**src/rtl/probe_pkg.sv**
```systemverilog
// Shared types for the fetch-stage probe trace buffer: FSM state encoding
// and the layout of one captured trace entry.
package probe_pkg;

    localparam int TRACE_DWIDTH = 32;

    typedef enum logic [1:0] {
        ST_IDLE  = 2'd0,
        ST_ARMED = 2'd1,
        ST_POST  = 2'd2,
        ST_DONE  = 2'd3
    } trace_state_e;

    typedef struct packed {
        logic [TRACE_DWIDTH-1:0] pc;
        logic [TRACE_DWIDTH-1:0] insn;
    } trace_entry_t;

endpackage

```
**src/rtl/probe_trace_mem.sv**
```systemverilog
// Trace storage: DEPTH entries of {pc, insn}, one synchronous write port and
// one asynchronous read port. Contents are deliberately not reset.
module probe_trace_mem #(
    parameter int DWIDTH = 32,
    parameter int DEPTH  = 16,
    parameter int AW     = $clog2(DEPTH)
)(
    input  logic                  clk,
    input  logic                  wr_en,
    input  logic [AW-1:0]         wr_addr,
    input  logic [2*DWIDTH-1:0]   wr_data,
    input  logic [AW-1:0]         rd_addr,
    output logic [2*DWIDTH-1:0]   rd_data
);

    logic [2*DWIDTH-1:0] mem [DEPTH];

    // Write one entry per enabled cycle; no reset so it maps onto plain RAM.
    always_ff @(posedge clk) begin
        if (wr_en) begin
            mem[wr_addr] <= wr_data;
        end
    end

    assign rd_data = mem[rd_addr];

endmodule

```
**src/rtl/probe_trace_buffer.sv**
```systemverilog
// Fetch-stage trace buffer: once armed it records {pc, insn} samples into a
// circular buffer, stops a programmable number of samples after a PC match,
// then drains oldest-first through a valid/ready readout port.
module probe_trace_buffer
    import probe_pkg::*;
#(
    parameter int DWIDTH = 32,
    parameter int DEPTH  = 16,
    parameter int CWIDTH = $clog2(DEPTH+1)
)(
    input  logic              clk,
    input  logic              reset,
    input  logic              arm_i,
    input  logic [DWIDTH-1:0] trig_pc_i,
    input  logic [CWIDTH-1:0] post_cnt_i,
    input  logic              smp_valid_i,
    input  logic [DWIDTH-1:0] smp_pc_i,
    input  logic [DWIDTH-1:0] smp_insn_i,
    output logic              rd_valid_o,
    input  logic              rd_ready_i,
    output logic [DWIDTH-1:0] rd_pc_o,
    output logic [DWIDTH-1:0] rd_insn_o,
    output logic [1:0]        state_o,
    output logic [CWIDTH-1:0] count_o,
    output logic              overflow_o
);

    localparam int AW = $clog2(DEPTH);
    localparam logic [CWIDTH-1:0] COUNT_FULL = CWIDTH'(DEPTH);
    localparam logic [CWIDTH-1:0] COUNT_ONE  = CWIDTH'(1);

    trace_state_e        state;
    logic [AW-1:0]       wr_ptr;
    logic [AW-1:0]       rd_ptr;
    logic [CWIDTH-1:0]   count;
    logic [CWIDTH-1:0]   remaining;
    logic [CWIDTH-1:0]   post_cnt_q;
    logic                overflow;
    logic                rd_valid;
    logic                capturing;
    logic                wr_en;
    logic                trig_hit;
    logic                rd_fire;
    logic [2*DWIDTH-1:0] rd_data;

    assign capturing = (state == ST_ARMED) || (state == ST_POST);
    assign wr_en     = capturing && smp_valid_i && !arm_i;
    assign trig_hit  = wr_en && (state == ST_ARMED) && (smp_pc_i == trig_pc_i);
    assign rd_fire   = rd_valid && rd_ready_i;

    // With count entries held and wr_ptr past the newest, the oldest sits
    // count slots behind; a full buffer wraps back to wr_ptr itself.
    assign rd_ptr = wr_ptr - count[AW-1:0];

    probe_trace_mem #(
        .DWIDTH (DWIDTH),
        .DEPTH  (DEPTH),
        .AW     (AW)
    ) u_mem (
        .clk     (clk),
        .wr_en   (wr_en),
        .wr_addr (wr_ptr),
        .wr_data ({smp_pc_i, smp_insn_i}),
        .rd_addr (rd_ptr),
        .rd_data (rd_data)
    );

    // Capture/trigger/readout FSM with arm taking priority in every state.
    always_ff @(posedge clk or negedge reset) begin
        if (!reset) begin
            state      <= ST_IDLE;
            wr_ptr     <= '0;
            count      <= '0;
            remaining  <= '0;
            post_cnt_q <= '0;
            overflow   <= 1'b0;
            rd_valid   <= 1'b0;
        end else if (arm_i) begin
            state      <= ST_ARMED;
            wr_ptr     <= '0;
            count      <= '0;
            remaining  <= '0;
            post_cnt_q <= post_cnt_i;
            overflow   <= 1'b0;
            rd_valid   <= 1'b0;
        end else begin
            if (wr_en) begin
                wr_ptr <= wr_ptr + 1'b1;
                if (count == COUNT_FULL) begin
                    overflow <= 1'b1;
                end else begin
                    count <= count + COUNT_ONE;
                end
            end
            case (state)
                ST_ARMED: begin
                    if (trig_hit) begin
                        if (post_cnt_q != '0) begin
                            state     <= ST_POST;
                            remaining <= post_cnt_q;
                        end else begin
                            state    <= ST_DONE;
                            rd_valid <= 1'b1;
                        end
                    end
                end
                ST_POST: begin
                    if (wr_en) begin
                        remaining <= remaining - COUNT_ONE;
                        if (remaining == COUNT_ONE) begin
                            state    <= ST_DONE;
                            rd_valid <= 1'b1;
                        end
                    end
                end
                ST_DONE: begin
                    if (rd_fire) begin
                        count <= count - COUNT_ONE;
                        if (count == COUNT_ONE) begin
                            state    <= ST_IDLE;
                            rd_valid <= 1'b0;
                        end
                    end
                end
                default: begin
                end
            endcase
        end
    end

    assign rd_valid_o = rd_valid;
    assign rd_pc_o    = rd_data[2*DWIDTH-1:DWIDTH];
    assign rd_insn_o  = rd_data[DWIDTH-1:0];
    assign state_o    = state;
    assign count_o    = count;
    assign overflow_o = overflow;

endmodule
```
**config.mk**
```make
export PLATFORM = asap7
export DESIGN_NAME = probe_trace_buffer
export DESIGN_NICKNAME = d
export VERILOG_FILES = /design/src/rtl/probe_pkg.sv /design/src/rtl/probe_trace_mem.sv /design/src/rtl/probe_trace_buffer.sv
export SDC_FILE = /design/constraint.sdc
export NUM_CORES = 1
export LEC_CHECK = 0
export BUFFER_PORTS_ARGS = -buffer_cell BUFx2_ASAP7_75t_R
export CAP_MARGIN = 20
export CORE_AREA = 1 1 36.9 37.1
export CORNER = TC
export DETAILED_ROUTE_END_ITERATION = 12
export DIE_AREA = 0 0 37.9 38.1
export PLACE_DENSITY = 0.86
export SYNTH_ARGS = -nofsm -noshare
export SYNTH_HDL_FRONTEND = slang
export SYNTH_SLANG_ARGS = --single-unit
```
**constraint.sdc**
```tcl
# times in ps, capacitances in fF
create_clock -name clk -period 505 [get_ports clk]
set_input_delay 101 -clock clk [delete_from_list [all_inputs] [get_ports clk]]
set_output_delay 101 -clock clk [all_outputs]
set_load 0.5 [all_outputs]
```
## After elaboration in Yosys (flattened, before gate mapping)

Memories as Yosys holds them, arrays and structs flattened.
Cells that the tools add are included.

| word-level totals | value |
|---|---|
| bits in registers | 23 |
| memory bits (writable) | 1,024 |
| word-level logic and storage cells | 76 |
| memories | 1 |

| operators by class | value |
|---|---|
| add/sub/neg operators | 5 |
| eq/ne operators | 14 |
| multiplexer cells | 33 |
| reductions and logical operators | 16 |

Memory list:

| name | words | bits a word | rd ports | clocked after Yosys merged registers in | wr ports | line | source |
|---|---|---|---|---|---|---|---|
| u_mem.mem | 16 | 64 | 1 | 0 | 1 | probe_trace_mem.sv:16 | `logic [2*DWIDTH-1:0] mem [DEPTH];` |

Operators with widths:

| kind | number |
|---|---|
| 5-bit two-way mux | 9 |
| 32-bit equality test | 1 |
| 3-bit inequality test (second input constant) | 5 |
| 1-bit two-way mux | 13 |
| 2-bit two-way mux | 6 |
| 5-bit by 1-bit equality test with 1-bit output (second input constant) | 2 |
| 5-bit case mux with 2 select lines | 1 |
| 5-bit by 1-bit subtractor with 5-bit output (second input constant) | 2 |
| 4-bit two-way mux | 2 |
| 7-bit AND reduction | 1 |
| 3-bit by 2-bit inequality test with 1-bit output (second input constant) | 2 |
| 2-bit case mux with 3 select lines | 1 |
| 6-bit AND reduction | 1 |
| 5-bit by 1-bit adder with 5-bit output (second input constant) | 1 |
| 5-bit equality test (second input constant) | 1 |
| 1-bit logical AND | 5 |
| 5-bit nonzero test | 1 |
| 4-bit by 1-bit adder with 4-bit output (second input constant) | 1 |
| 2-bit equality test (second input constant) | 2 |
| 4-bit AND reduction | 1 |
| 2-bit nonzero test | 2 |
| 4-bit nonzero test | 1 |
| 4-bit subtractor | 1 |
| 1-bit case mux with 3 select lines | 1 |
| 5 further kinds | 5 |

## Depth between registers and ports, before layout

Gate-level depths: netlist of run 1.

| depth | value |
|---|---|
| depth in word-level cells | 9 |
| depth in mapped cells | 13 |

## Cells and area by module

From an unflattened synthesis of run 1, not the netlist that was laid out.

| second synthesis, totals | value |
|---|---|
| cells, all modules | 5,538 |
| area total of the unflattened synthesis | 708.821 um2 |

By module, submodules not included:

| module | times used | cells an instance | area an instance (um2) |
|---|---|---|---|
| probe_trace_mem | 1 | 5,316 | 678.976 |
| probe_trace_buffer | 1 | 222 | 29.845 |

## Worst setup path before layout of run 1

OpenSTA, ideal clock, no wires.

| path | value |
|---|---|
| path kind | reg2out |
| start point | reg wr_ptr[0] |
| end point | out rd_pc_o[23] |
| arrival time | 395.4 ps |
| required time | 404.0 ps |
| path slack | 8.6 ps |
| cell stages (with the launch flop) | 13 |
| cells stage by stage | DFFASRHQNx1 > BUFx2 > AND2x2 > FAx1 > INVx1 > FAx1 > BUFx2 > INVx1 > BUFx2 > BUFx2 > OA211x2 > OAI21x1 > OA21x2 |

| between the ends | value |
|---|---|
| cells in the longest elaborated chain, start to end | 2 |

RTL lines:

| what | line | source |
|---|---|---|
| from (decl) | probe_trace_buffer.sv:33 | `logic [AW-1:0] wr_ptr;` |
| from (signal assigned) | probe_trace_buffer.sv:88 | `wr_ptr <= wr_ptr + 1'b1;` |
| 4-bit subtractor | probe_trace_buffer.sv:53 | `assign rd_ptr = wr_ptr - count[AW-1:0];` |
| memory 16 x 64 bit | -- |  |
| to (decl) | probe_trace_buffer.sv:21 | `output logic [DWIDTH-1:0] rd_pc_o,` |

No other way between the ends.

## Worst setup path in the final report of run 1

| path | value |
|---|---|
| start point | reg wr_ptr[0] |
| end point | out rd_insn_o[20] |

| between the ends | value |
|---|---|
| cells in the longest elaborated chain, start to end | 2 |

RTL lines:

| what | line | source |
|---|---|---|
| 4-bit subtractor | probe_trace_buffer.sv:53 |  |
| memory 16 x 64 bit | -- |  |
| to (decl) | probe_trace_buffer.sv:22 | `output logic [DWIDTH-1:0] rd_insn_o,` |

No other way between the ends.

==> summary.md, run 1 <==
| Metric | Value |
|---|---|
| Status | `finished with violations` |
| Violated checks | `setup timing` |
| Routability Congestion | `0.5669` |
| Clock Tree Root | `BUFx8` |
| Worst flop-to-flop path endpoint | `u_mem.mem[14][39]` |
| Post-Place Setup Slack | `-91.49 ps` |
| Min Tclk post-route | `600.4 ps` |
| Flops & latches, synth | `1,047` |
| Critical Path AT | `499 ps` |
| Largest stage delay on the critical path | `61 ps` |
| Die X-Extent | `37.90 um` |
| Overall Power | `7540 uW` |
| Leak Pwr | `0.7391 uW` |
| Reg2reg setup slack | `29 ps` |
| Setup Skew | `11.31 ps` |
| Top cells by count, synth | `AO21x1 (1,228), NOR2x1 (1,035), DFFHQNx1 (1,024)` |
| CP max-delay cell | `DFFASRHQNx1` |
| Crit path required time | `404 ps` |
| Rel. slew slack | `0.06659` |
| Cell Rows | `133` |
| Final critical-path share of the clock period | `1.189` |
| H-Tree Level Count | `2` |
| Initial Util | `0.5556` |
| Max frequency | `1.666 GHz` |
| Ys Warns | `1` |
| Yosys top cell area share | `0.4174` |
| I/O pin count | `179` |
| DRT iter0 DRCs | `1,278` |
| Die height | `38.10 um` |
| Vias in the first global route | `43,049` |
| Routed len/inst | `2.598 um` |
| PnR worst setup slack | `-95.39 ps` |
| Critical R2R Launch | `state_o[0]` |
| Worst path most repeated cell | `BUFx3` |
| CP Cell Sequence | `BUFx3 -> XOR2x2 -> BUFx10 -> BUFx12f -> NAND2x1 -> OA211x2 -> OR3x1 -> AO21x1 -> AND2x2 -> BUFx3` |
| # DRC | `0` |
| First-pass GRT wire length | `23,230 um` |
| Number of cells on the worst reg-to-reg path | `7` |
| Yosys top cell by area | `DFFHQNx1` |
| Layout Nets | `5,708` |
| Port Buffers | `178` |
| Count leader, synth | `AO21x1` |
| Sequential area share after synthesis | `0.4296` |
| Total number of vias | `48,224` |
| Number of fill cells | `5,839` |
| WHS | `19.62 ps` |
| # diodes | `0` |
| Die area | `1444 sq um` |
| Clk Latency, worst-skew pair | `109 ps` |
| Post-Synthesis Cell Area | `715.3 sq um` |
| Clk sinks | `1,047` |
| Least-Margin Pin Slew | `298.7 ps` |
| Max VDD drop | `0.004378 V` |
| DRT antenna net count | `0` |
| Final setup vio count | `64` |
| Critical Path Start Type | `flop` |
| Share of post-route cells with drive strength above 1 | `0.2362` |
| Yosys cell types | `34` |
| Hold Crit Class | `input port to asynchronous set/reset pin` |
| Cells after Synth | `5,692` |
| Largest net degree at the start of global routing | `129` |
| Async S/R FF share, synth | `0.02197` |
| Max-cap violations | `0` |
| Most used DFF post-synth | `DFFHQNx1` |
| CTS tree | `done` |
| Final wirelength | `15,530 um` |
| RSZ-0062 raised after global routing | `true` |
| Post-DP HPWL | `9134 um` |
| Layout area overhead | `5.740%` |
| Clock transition at path regs | `17 ps` |
| Pwr dens | `9969 nW/um^2` |
| Slew Limit Fails | `0` |
| Core area | `1288 sq um` |
| First drt pass iteration count | `6` |
| Critical path endpoint category | `output pin` |
| Top cells by area, synth | `DFFHQNx1 (42%), AO21x1 (15%), NOR2x1 (13%)` |
| Syn Area/Cell | `0.1257 sq um` |
| Critical path fanouts, max | `44` |
| Final hold vios | `0` |
| Grt ovf | `0` |
| Setup CP Type | `flop to output pin` |
| Overall routing resource usage | `0.1239` |
| CTS max path bufs | `3` |
| DR vias/cell | `8.070` |
| TritonCTS Buffers | `53` |
==> placed cells by master, fill, tap and decap left out, types with 23 or more instances in the layout <==
master,count
AO21x1,1228
NOR2x1,1035
DFFHQNx1,1024
AND2x2,385
OA211x2,376
INVx1,349
NAND2x1,254
OR3x1,167
BUFx2,140
BUFx3,106
OAI21x1,80
OA21x2,61
BUFx16f,58
AOI211x1,55
BUFx6f,48
BUFx12f,39
BUFx10,31
XNOR2x2,25
DFFASRHQNx1,23
TIEHIx1,23
==> where the power goes <==
| group | leakage (uW) | switching (uW) | total, uW | internal [uW] |
|---|---|---|---|---|
| clock network | 0.0362 | 866 | 1800 | 936 |
| registers | 0.223 | 188 | 3070 | 2880 |
| logic | 0.480 | 1240 | 2670 | 1420 |
| total | 0.739 | 2300 | 7540 | 5240 |
==> logic make-up (layout without fill, tap and decap cells) <==
kind of cell / Yosys count / after routing / synth area share
AOI/OAI and AO/OA: 1830 / 1830 / 0.2518
xor gates and xnor gates: 36 / 36 / 0.008132
adders and majority gates: 2 / 2 / 0.0005707
buffers and inverters: 891 / 820 / 0.07863
DFF: 1047 / 1047 / 0.4296
other: 1 / 23 / 0.00006115
and+or+nand+nor: 1885 / 1885 / 0.2312
==> per-stage QoR <==
step                utilization  TNS (ps)  instance area, sq um  instances
finish                   0.5875     -5197                 756.4       5976
global route             0.5875     -6613                 756.4       5976
CTS                      0.5835     -5481                 751.3       5958
detailed placement       0.5580     -5362                 718.4       5837
global placement         0.5580     -5267                 718.4       5837
floorplan                     -         0                 716.3       5714
==> critical path: cells and delay by family (launching register included) <==
kind | cells | cell delay [ps]
buf+inv | 4 | 123
simple gates | 3 | 64
flops | 1 | 61
compound gates | 2 | 61
xor+xnor | 1 | 44
==> routing by layer <==
layer | wire length (um) | global-route usage
M6 | 9 | 0
M3 | 7621 | 0.2607
M5 | 318 | 0.01801
M4 | 2144 | 0.02848
M7 | 0 | 0
M2 | 5430 | 0.2940
==> sequential cells by signal, summed over array words and instances, names as in the netlist <==
name        count
overflow_o      1
post_cnt_q      5
remaining       5
count_o         5
u_mem.mem    1024
rd_valid_o      1
wr_ptr          4
state_o         2
==> worst max path at each step <==
stage | slack [ps] | cells past startpoint | start | end
finish | -95 | 10 | wr_ptr[0] | rd_insn_o[20]
global route | -110 | 10 | count_o[0] | rd_pc_o[9]
CTS | -91 | 12 | count_o[0] | rd_insn_o[1]
floorplan | 9 | 12 | wr_ptr[0] | rd_pc_o[23]
detailed placement | -91 | 11 | count_o[0] | rd_insn_o[8]
global placement | -90 | 11 | count_o[0] | rd_insn_o[8]
==> layout make-up <==
cell class / count / area, sq um / area share
tie cells: 23 / 1.006 / 0.001330
multi-input cells: 3753 / 351.9 / 0.4652
inverters: 352 / 15.63 / 0.02066
clock inverters: 14 / 2.304 / 0.003046
repair inverters: 1 / 0.1166 / 0.0001542
repair buffers: 369 / 46.29 / 0.06120
flip-flops and latches: 1047 / 307.3 / 0.4063
clock buffers: 84 / 22.12 / 0.02924
well taps: 333 / 9.710 / 0.01284
==> timing repair <==
action                     4_1_cts  5_1_grt
gates resized for setup        118       82
setup buffers                    9        5
setup endpoints to repair       64       64
gates cloned                    11       13
pin swaps                       41       65
hold endpoints to repair        25        0
hold buffers                     3        0
(Power assumes the default switching activity.)
==> run 2, diff against run 1 <==
CELL_PAD_IN_SITES_DETAIL_PLACEMENT = 1   (was unset)
CELL_PAD_IN_SITES_GLOBAL_PLACEMENT = 2   (was unset)
CORE_AREA = 1 1 44.5 44.7   (was 1 1 36.9 37.1)
DIE_AREA = 0 0 45.5 45.7   (was 0 0 37.9 38.1)
PLACE_DENSITY = 0.87   (was 0.86)
==> summary.md, run 2 (synthesis results as in run 1) <==
| Metric | Value |
|---|---|
| Core area | `1890 sq um (+47%)` |
| Post-DP HPWL | `10,630 um (+16%)` |
| Max VDD drop | `0.004701 V (+7.4%)` |
| Max frequency | `1.631 GHz (-2.1%)` |
| Layout Nets | `5,749 (+0.72%)` |
| Critical path endpoint category | `output pin` |
| Min Tclk post-route | `613.0 ps (+12.65 ps)` |
| Clock Tree Root | `BUFx16f` |
| Die height | `45.70 um (+20%)` |
| Number of fill cells | `10,993 (+88%)` |
| Setup Skew | `14.78 ps (+3.477 ps)` |
| Sequential cell area | `307.3 sq um (unchanged)` |
| Total number of vias | `48,022 (-0.42%)` |
| Routed len/inst | `2.850 um (+9.7%)` |
| Max-cap violations | `0 (unchanged)` |
| Largest net degree at the start of global routing | `85 (-34%)` |
| Max reg flops | `1,024 (unchanged)` |
| Hold Crit Class | `input port to flop` |
| Cell Rows | `161 (+21%)` |
| Pwr dens | `10,380 nW/um^2 (+4.1%)` |
| Final wirelength | `17,360 um (+12%)` |
| First drt pass iteration count | `5 (-1)` |
| Critical Path AT | `512 ps (+13 ps)` |
| Final hold vios | `0 (unchanged)` |
| Least-Margin Pin Slew | `247.2 ps (-51.47 ps)` |
| Die area | `2079 sq um (+44%)` |
| Initial Util | `0.3786 (-0.1770)` |
| Grt ovf | `0 (unchanged)` |
| Clock transition at path regs | `18 ps (about the same)` |
| PnR worst setup slack | `-108.0 ps (-12.65 ps)` |
| DRT antenna net count | `0 (unchanged)` |
| Share of post-route cells with drive strength above 1 | `0.2418 (+0.005600)` |
| Multi-input logic area | `351.8 sq um (about the same)` |
| Post-Place Setup Slack | `-37.15 ps (+54.34 ps)` |
| Crit path required time | `404 ps (about the same)` |
| TritonCTS Buffers | `58 (+9.4%)` |
| Slew Limit Fails | `0 (unchanged)` |
| Largest Register | `u_mem.mem` |
| First-pass GRT wire length | `25,630 um (+10%)` |
| Dpl cell area | `725.5 sq um (+0.99%)` |
| Routability Congestion | `0.5488 (-3.2%)` |
| Commonest non-fill, non-tap cell in the layout | `AO21x1` |
| DR vias/cell | `7.887 (-2.3%)` |
| Critical Path Start Type | `flop` |
| Overall routing resource usage | `0.09641 (-0.02748)` |
| DRT iter0 DRCs | `1,119 (-12%)` |
| Rel. slew slack | `0.2274 (+0.1608)` |
| Port Buffers | `178 (unchanged)` |
| Layout area overhead | `7.403%` |
| Critical path fanouts, max | `7 (-84%)` |
| CP Cell Sequence | `INVx1 -> AND2x2 -> FAx1 -> INVx1 -> FAx1 -> BUFx5 -> BUFx6f -> BUFx6f -> OA211x2 -> OAI21x1 -> OA21x2 -> BUFx2` |
| Final setup vio count | `64 (unchanged)` |
| # diodes | `0 (unchanged)` |
| Most frequent cells in the layout | `AO21x1 (1,228), NOR2x1 (1,035), DFFHQNx1 (1,024), AND2x2 (386), OA211x2 (376)` |
| Leak Pwr | `0.7567 uW (+2.4%)` |
| Status | `finished with violations` |
| Vias in the first global route | `45,119 (+4.8%)` |
| CP max-delay cell | `DFFASRHQNx1` |
| Largest stage delay on the critical path | `63 ps (+2 ps)` |
| Finished layout cell area | `768.3 sq um (+1.6%)` |
| Reg2reg setup slack | `46 ps (+17 ps)` |
| Clk sinks | `1,047 (unchanged)` |
| # DRC | `0 (unchanged)` |
| WHS | `16.78 ps (-2.840 ps)` |
| Final critical-path share of the clock period | `1.214 (+0.02506)` |
| CTS tree | `done` |
| I/O pin count | `179 (unchanged)` |
| Post-layout util | `0.4066 (-0.1809)` |
| CTS max path bufs | `3 (unchanged)` |
| RSZ-0062 raised after global routing | `true` |
| Die X-Extent | `45.50 um (+20%)` |
| H-Tree Level Count | `2 (unchanged)` |
| Clk Latency, worst-skew pair | `100 ps (-9 ps)` |
| Violated checks | `setup timing` |
| Setup CP Type | `flop to output pin` |
==> run 2: cell count changes in the layout (fill, tap and decap cells not counted), moves of 5 or more <==
cell,change
BUFx3,+41
BUFx16f,-51
BUFx10,-13
BUFx12f,-8
BUFx24,+55
BUFx6f,+27
BUFx8,-5
==> run 2: cell type report <==
type / instances / share of cell area
Multi-Input combinational cell: 3753 / 0.4580
Tap cell: 403 / 0.01530
Timing Repair inverter: 1 / 0.0001518
Timing Repair Buffer: 405 / 0.06175
Tie cell: 23 / 0.001309
Sequential cell: 1047 / 0.4000
Inverter: 352 / 0.02032
Clock buffer: 87 / 0.03887
Clock inverter: 18 / 0.004346
==> run 2: metrics by stage <==
stage	total power (uW)	cells	setup TNS [ps]
after global placement	5616	5953	-1367
after CTS	7970	6072	-6593
after global routing	8211	6089	-7983
final	7972	6089	-6407
after detailed placement	5630	5953	-1634
after floorplan	5088	5714	0
==> run 2: repair_timing <==
item / in CTS / in global routing
pin swaps: 58 / 33
resized for setup: 131 / 32
gates cloned: 6 / 7
hold buffers: 1 / 0
setup endpoints to repair: 64 / 64
setup buffers: 9 / 10
hold endpoints to repair: 14 / 0
==> run 2: path summary, 6_finish.rpt <==
| path | endpoint | depth (start not counted) | from |
|---|---|---|---|
| min | post_cnt_q[0] | 2 | post_cnt_i[0] |
| max reg2reg | u_mem.mem[1][19] | 8 | state_o[1] |
| max | rd_insn_o[14] | 12 | count_o[0] |
| min in group asynchronous | post_cnt_q[1] | 2 | reset |
| min reg2reg | rd_valid_o | 1 | rd_valid_o |
| max in group asynchronous | wr_ptr[3] | 2 | reset |
==> run 2: routing by layer <==
| metal | GRT usage | wire length [um] |
|---|---|---|
| M3 | 0.1972 | 8309 |
| M6 | 0 | 4 |
| M7 | 0 | 0 |
| M4 | 0.01921 | 1357 |
| M2 | 0.2390 | 7353 |
| M5 | 0.01345 | 329 |
==> run 2: power by group <==
group | switching [uW] | internal (uW)
clock network | 919 | 1340
logic | 1250 | 1390
registers | 186 | 2890
total | 2350 | 5620
==> run 2: critical path: cells and delay by family (launching register included) <==
kind / cells / cell delay [ps]
buffers and inverters: 6 / 154
flip-flops: 1 / 63
AO/OA/AOI/OAI: 3 / 82
adder cells (fa/ha/maj): 2 / 77
AND/OR/NAND/NOR: 1 / 25
==> run 3, diff against run 2 <==
CORE_AREA = 1 1 42.4 42.6   (was 1 1 44.5 44.7)
DIE_AREA = 0 0 43.4 43.6   (was 0 0 45.5 45.7)
PLACE_DENSITY = 0.9   (was 0.87)
clock period = 580 ps   (was 505 ps; I/O delays follow)
==> summary.md, run 3 (synthesis results as in run 1) <==
| Metric | Value |
|---|---|
| Status | `finished with violations` |
| Violated checks | `setup timing` |
| Grt ovf | `0 (unchanged)` |
| Overall routing resource usage | `0.1043 (+0.007869)` |
| Routability Congestion | `0.5559 (+1.3%)` |
| Largest Register | `u_mem.mem` |
| Commonest non-fill, non-tap cell in the layout | `AO21x1` |
| CTS tree | `done` |
| PnR worst setup slack | `-63.90 ps (+44.15 ps)` |
| Critical Path Start Type | `flop` |
| Critical Path AT | `528 ps (+16 ps)` |
| Worst flop-to-flop path endpoint | `u_mem.mem[2][25]` |
| DRT antenna net count | `0 (unchanged)` |
| Largest net degree at the start of global routing | `129 (+52%)` |
| Max-cap violations | `0 (unchanged)` |
| Max frequency | `1.553 GHz` |
| Clock Tree Root | `BUFx8` |
| P_sw | `2071 uW (-12%)` |
| Worst path most repeated cell | `AND2x2` |
| Total number of vias | `48,543 (+1.1%)` |
| Critical path endpoint category | `output pin` |
| First-pass GRT wire length | `25,340 um (-1.1%)` |
| Clk pwr share | `0.249 (-0.034)` |
| I/O pin count | `179 (unchanged)` |
| Setup Skew | `19.15 ps (+4.370 ps)` |
| Initial Util | `0.4186 (+0.04008)` |
| Final hold vios | `0 (unchanged)` |
| Post-Place Setup Slack | `-15.88 ps (+21.26 ps)` |
| Least-Margin Pin Slew | `257.2 ps (+9.969 ps)` |
| Leak Pwr | `0.7448 uW (-1.6%)` |
| Die area | `1892 sq um (-9.0%)` |
| Post-CTS Hold Fix Bufs | `0 (-1)` |
| Setup CP Type | `flop to output pin` |
| CP Depth | `10 (-2)` |
| Final wirelength | `17,630 um (+1.6%)` |
| DR vias/cell | `8.052 (+2.1%)` |
| Largest stage delay on the critical path | `63 ps (about the same)` |
| Clock transition at path regs | `23 ps (+5 ps)` |
| Clk sinks | `1,047 (unchanged)` |
| Final critical-path share of the clock period | `1.110` |
| CP Cell Sequence | `BUFx3 -> BUFx6f -> XOR2x2 -> BUFx10 -> AND2x2 -> OR3x1 -> OA211x2 -> OAI21x1 -> AND2x2 -> BUFx2` |
| DRT iter0 DRCs | `1,211 (+8.2%)` |
| Cell Rows | `153 (-5.0%)` |
| Final setup vio count | `64 (unchanged)` |
| Core area | `1709 sq um (-9.6%)` |
| Critical R2R Launch | `state_o[0]` |
| Min Tclk post-route | `643.9 ps` |
| Max reg flops | `1,024 (unchanged)` |
| Switching share of power | `0.3089 (+0.01406)` |
| Die X-Extent | `43.40 um (-4.6%)` |
| H-Tree Level Count | `2 (unchanged)` |
| Post-DP HPWL | `10,050 um (-5.4%)` |
| Setup TNS | `-3001 ps (+3406 ps)` |
| Share of post-route cells with drive strength above 1 | `0.2365 (-0.005371)` |
| TritonCTS Buffers | `57 (-1.7%)` |
| Pwr dens | `8820 nW/um^2 (-15%)` |
| Internal power | `4633 uW (-18%)` |
| # diodes | `0 (unchanged)` |
| Reg2reg setup slack | `93 ps (+47 ps)` |
| Number of cells on the worst reg-to-reg path | `7 (-1)` |
| Delay-heaviest family, CP | `simple AND/OR/NAND/NOR gates` |
| Number of fill cells | `10,339 (-5.9%)` |
| Vias in the first global route | `44,179 (-2.1%)` |
| Dpl cell area | `716.8 sq um (-1.2%)` |
| RSZ-0062 raised after global routing | `true` |
| Clk Latency, worst-skew pair | `119 ps (+18 ps)` |
| Rel. slew slack | `0.1963 (-0.03115)` |
| Routed len/inst | `2.925 um (+2.6%)` |
| Crit path required time | `464 ps (+60 ps)` |
| Port Buffers | `178 (unchanged)` |
| Die height | `43.60 um (-4.6%)` |
| Hold Crit Class | `input port to asynchronous set/reset pin` |
| CTS max path bufs | `3 (unchanged)` |
| Layout area overhead | `6.274%` |
| Register share of total power | `0.399 (+0.013)` |
| Comb pwr share | `0.352 (+0.021)` |
| First drt pass iteration count | `4 (-1)` |
| Most frequent cells in the layout | `AO21x1 (1,228), NOR2x1 (1,035), DFFHQNx1 (1,024), OA211x2 (376), AND2x2 (363)` |
| Slew Limit Fails | `0 (unchanged)` |
| CP max-delay cell | `DFFASRHQNx1` |
| Critical path fanouts, max | `67 (+60)` |
| Max VDD drop | `0.003993 V (-15%)` |
| Layout Nets | `5,709 (-0.70%)` |
| Crit path buf inv count | `4 (-2)` |
| # DRC | `0 (unchanged)` |
| Finished layout cell area | `760.2 sq um (-1.1%)` |
==> run 3: power groups by stage <==
stage               registers (uW)  logic, uW  clock network, uW
CTS                           2680       2210               1680
global placement              2750       2090                  0
global route                  2680       2470               1740
finish                        2680       2360               1670
detailed placement            2750       2100                  0
floorplan                     2730       1700                  0
==> run 3: worst register-to-register path, stage by stage (launching register included) <==
cell         delay [ps]
DFFASRHQNx1          93
XOR2x2               53
AND3x1               56
AND3x1               45
AND3x1               37
BUFx24               42
NOR2x1              114
AO21x1               29
==> run 3: cell type report <==
class                      count  area (sq um)  share of cell area
clock buffer                  88         23.94             0.03149
tap                          383         11.17             0.01469
timing repair inverter         1       0.08748           0.0001151
timing repair buffer         366         45.69             0.06011
multi-input combinational   3753         353.2              0.4646
inverter                     352         15.60             0.02052
clock inverter                16         2.216            0.002915
sequential                  1047         307.3              0.4042
tie                           23         1.006            0.001323
==> run 3: worst max path at each step <==
stage,startpoint,to
after floorplan,wr_ptr[0],rd_pc_o[23]
after global placement,count_o[0],rd_pc_o[24]
after detailed placement,count_o[0],rd_pc_o[24]
after CTS,count_o[0],rd_insn_o[11]
after global routing,count_o[0],rd_insn_o[19]
final,count_o[0],rd_pc_o[17]
==> run 3: what timing repair did <==
item / in CTS / in global routing
pin swaps: 57 / 70
resized for setup: 109 / 112
endpoints found under the setup margin: 64 / 64
gates cloned: 8 / 27
setup buffers: 7 / 22
hold endpoints to repair: 0 / 0
==> run 3: stage by stage <==
stage	power, uW	cells	hold slack (ps)	util
global route	6898	6029	4.914	0.4449
CTS	6567	5980	2.143	0.4383
finish	6705	6029	9.012	0.4449
global placement	4839	5861	58.76	0.4195
floorplan	4430	5714	56.20	-
detailed placement	4849	5861	59.71	0.4195
==> run 3: layer usage <==
metal / routed length (um) / vias to the layer above / part of all wire / global-route usage
M2: 7435 / 27577 / 0.42 / 0.2624
M6: 0 / 0 / 0 / 0
M5: 305 / 0 / 0.017 / 0.01332
M1: - / 18525 / - / -
M3: 8332 / 2239 / 0.47 / 0.2105
M7: 0 / - / 0 / 0
M4: 1561 / 202 / 0.089 / 0.02074
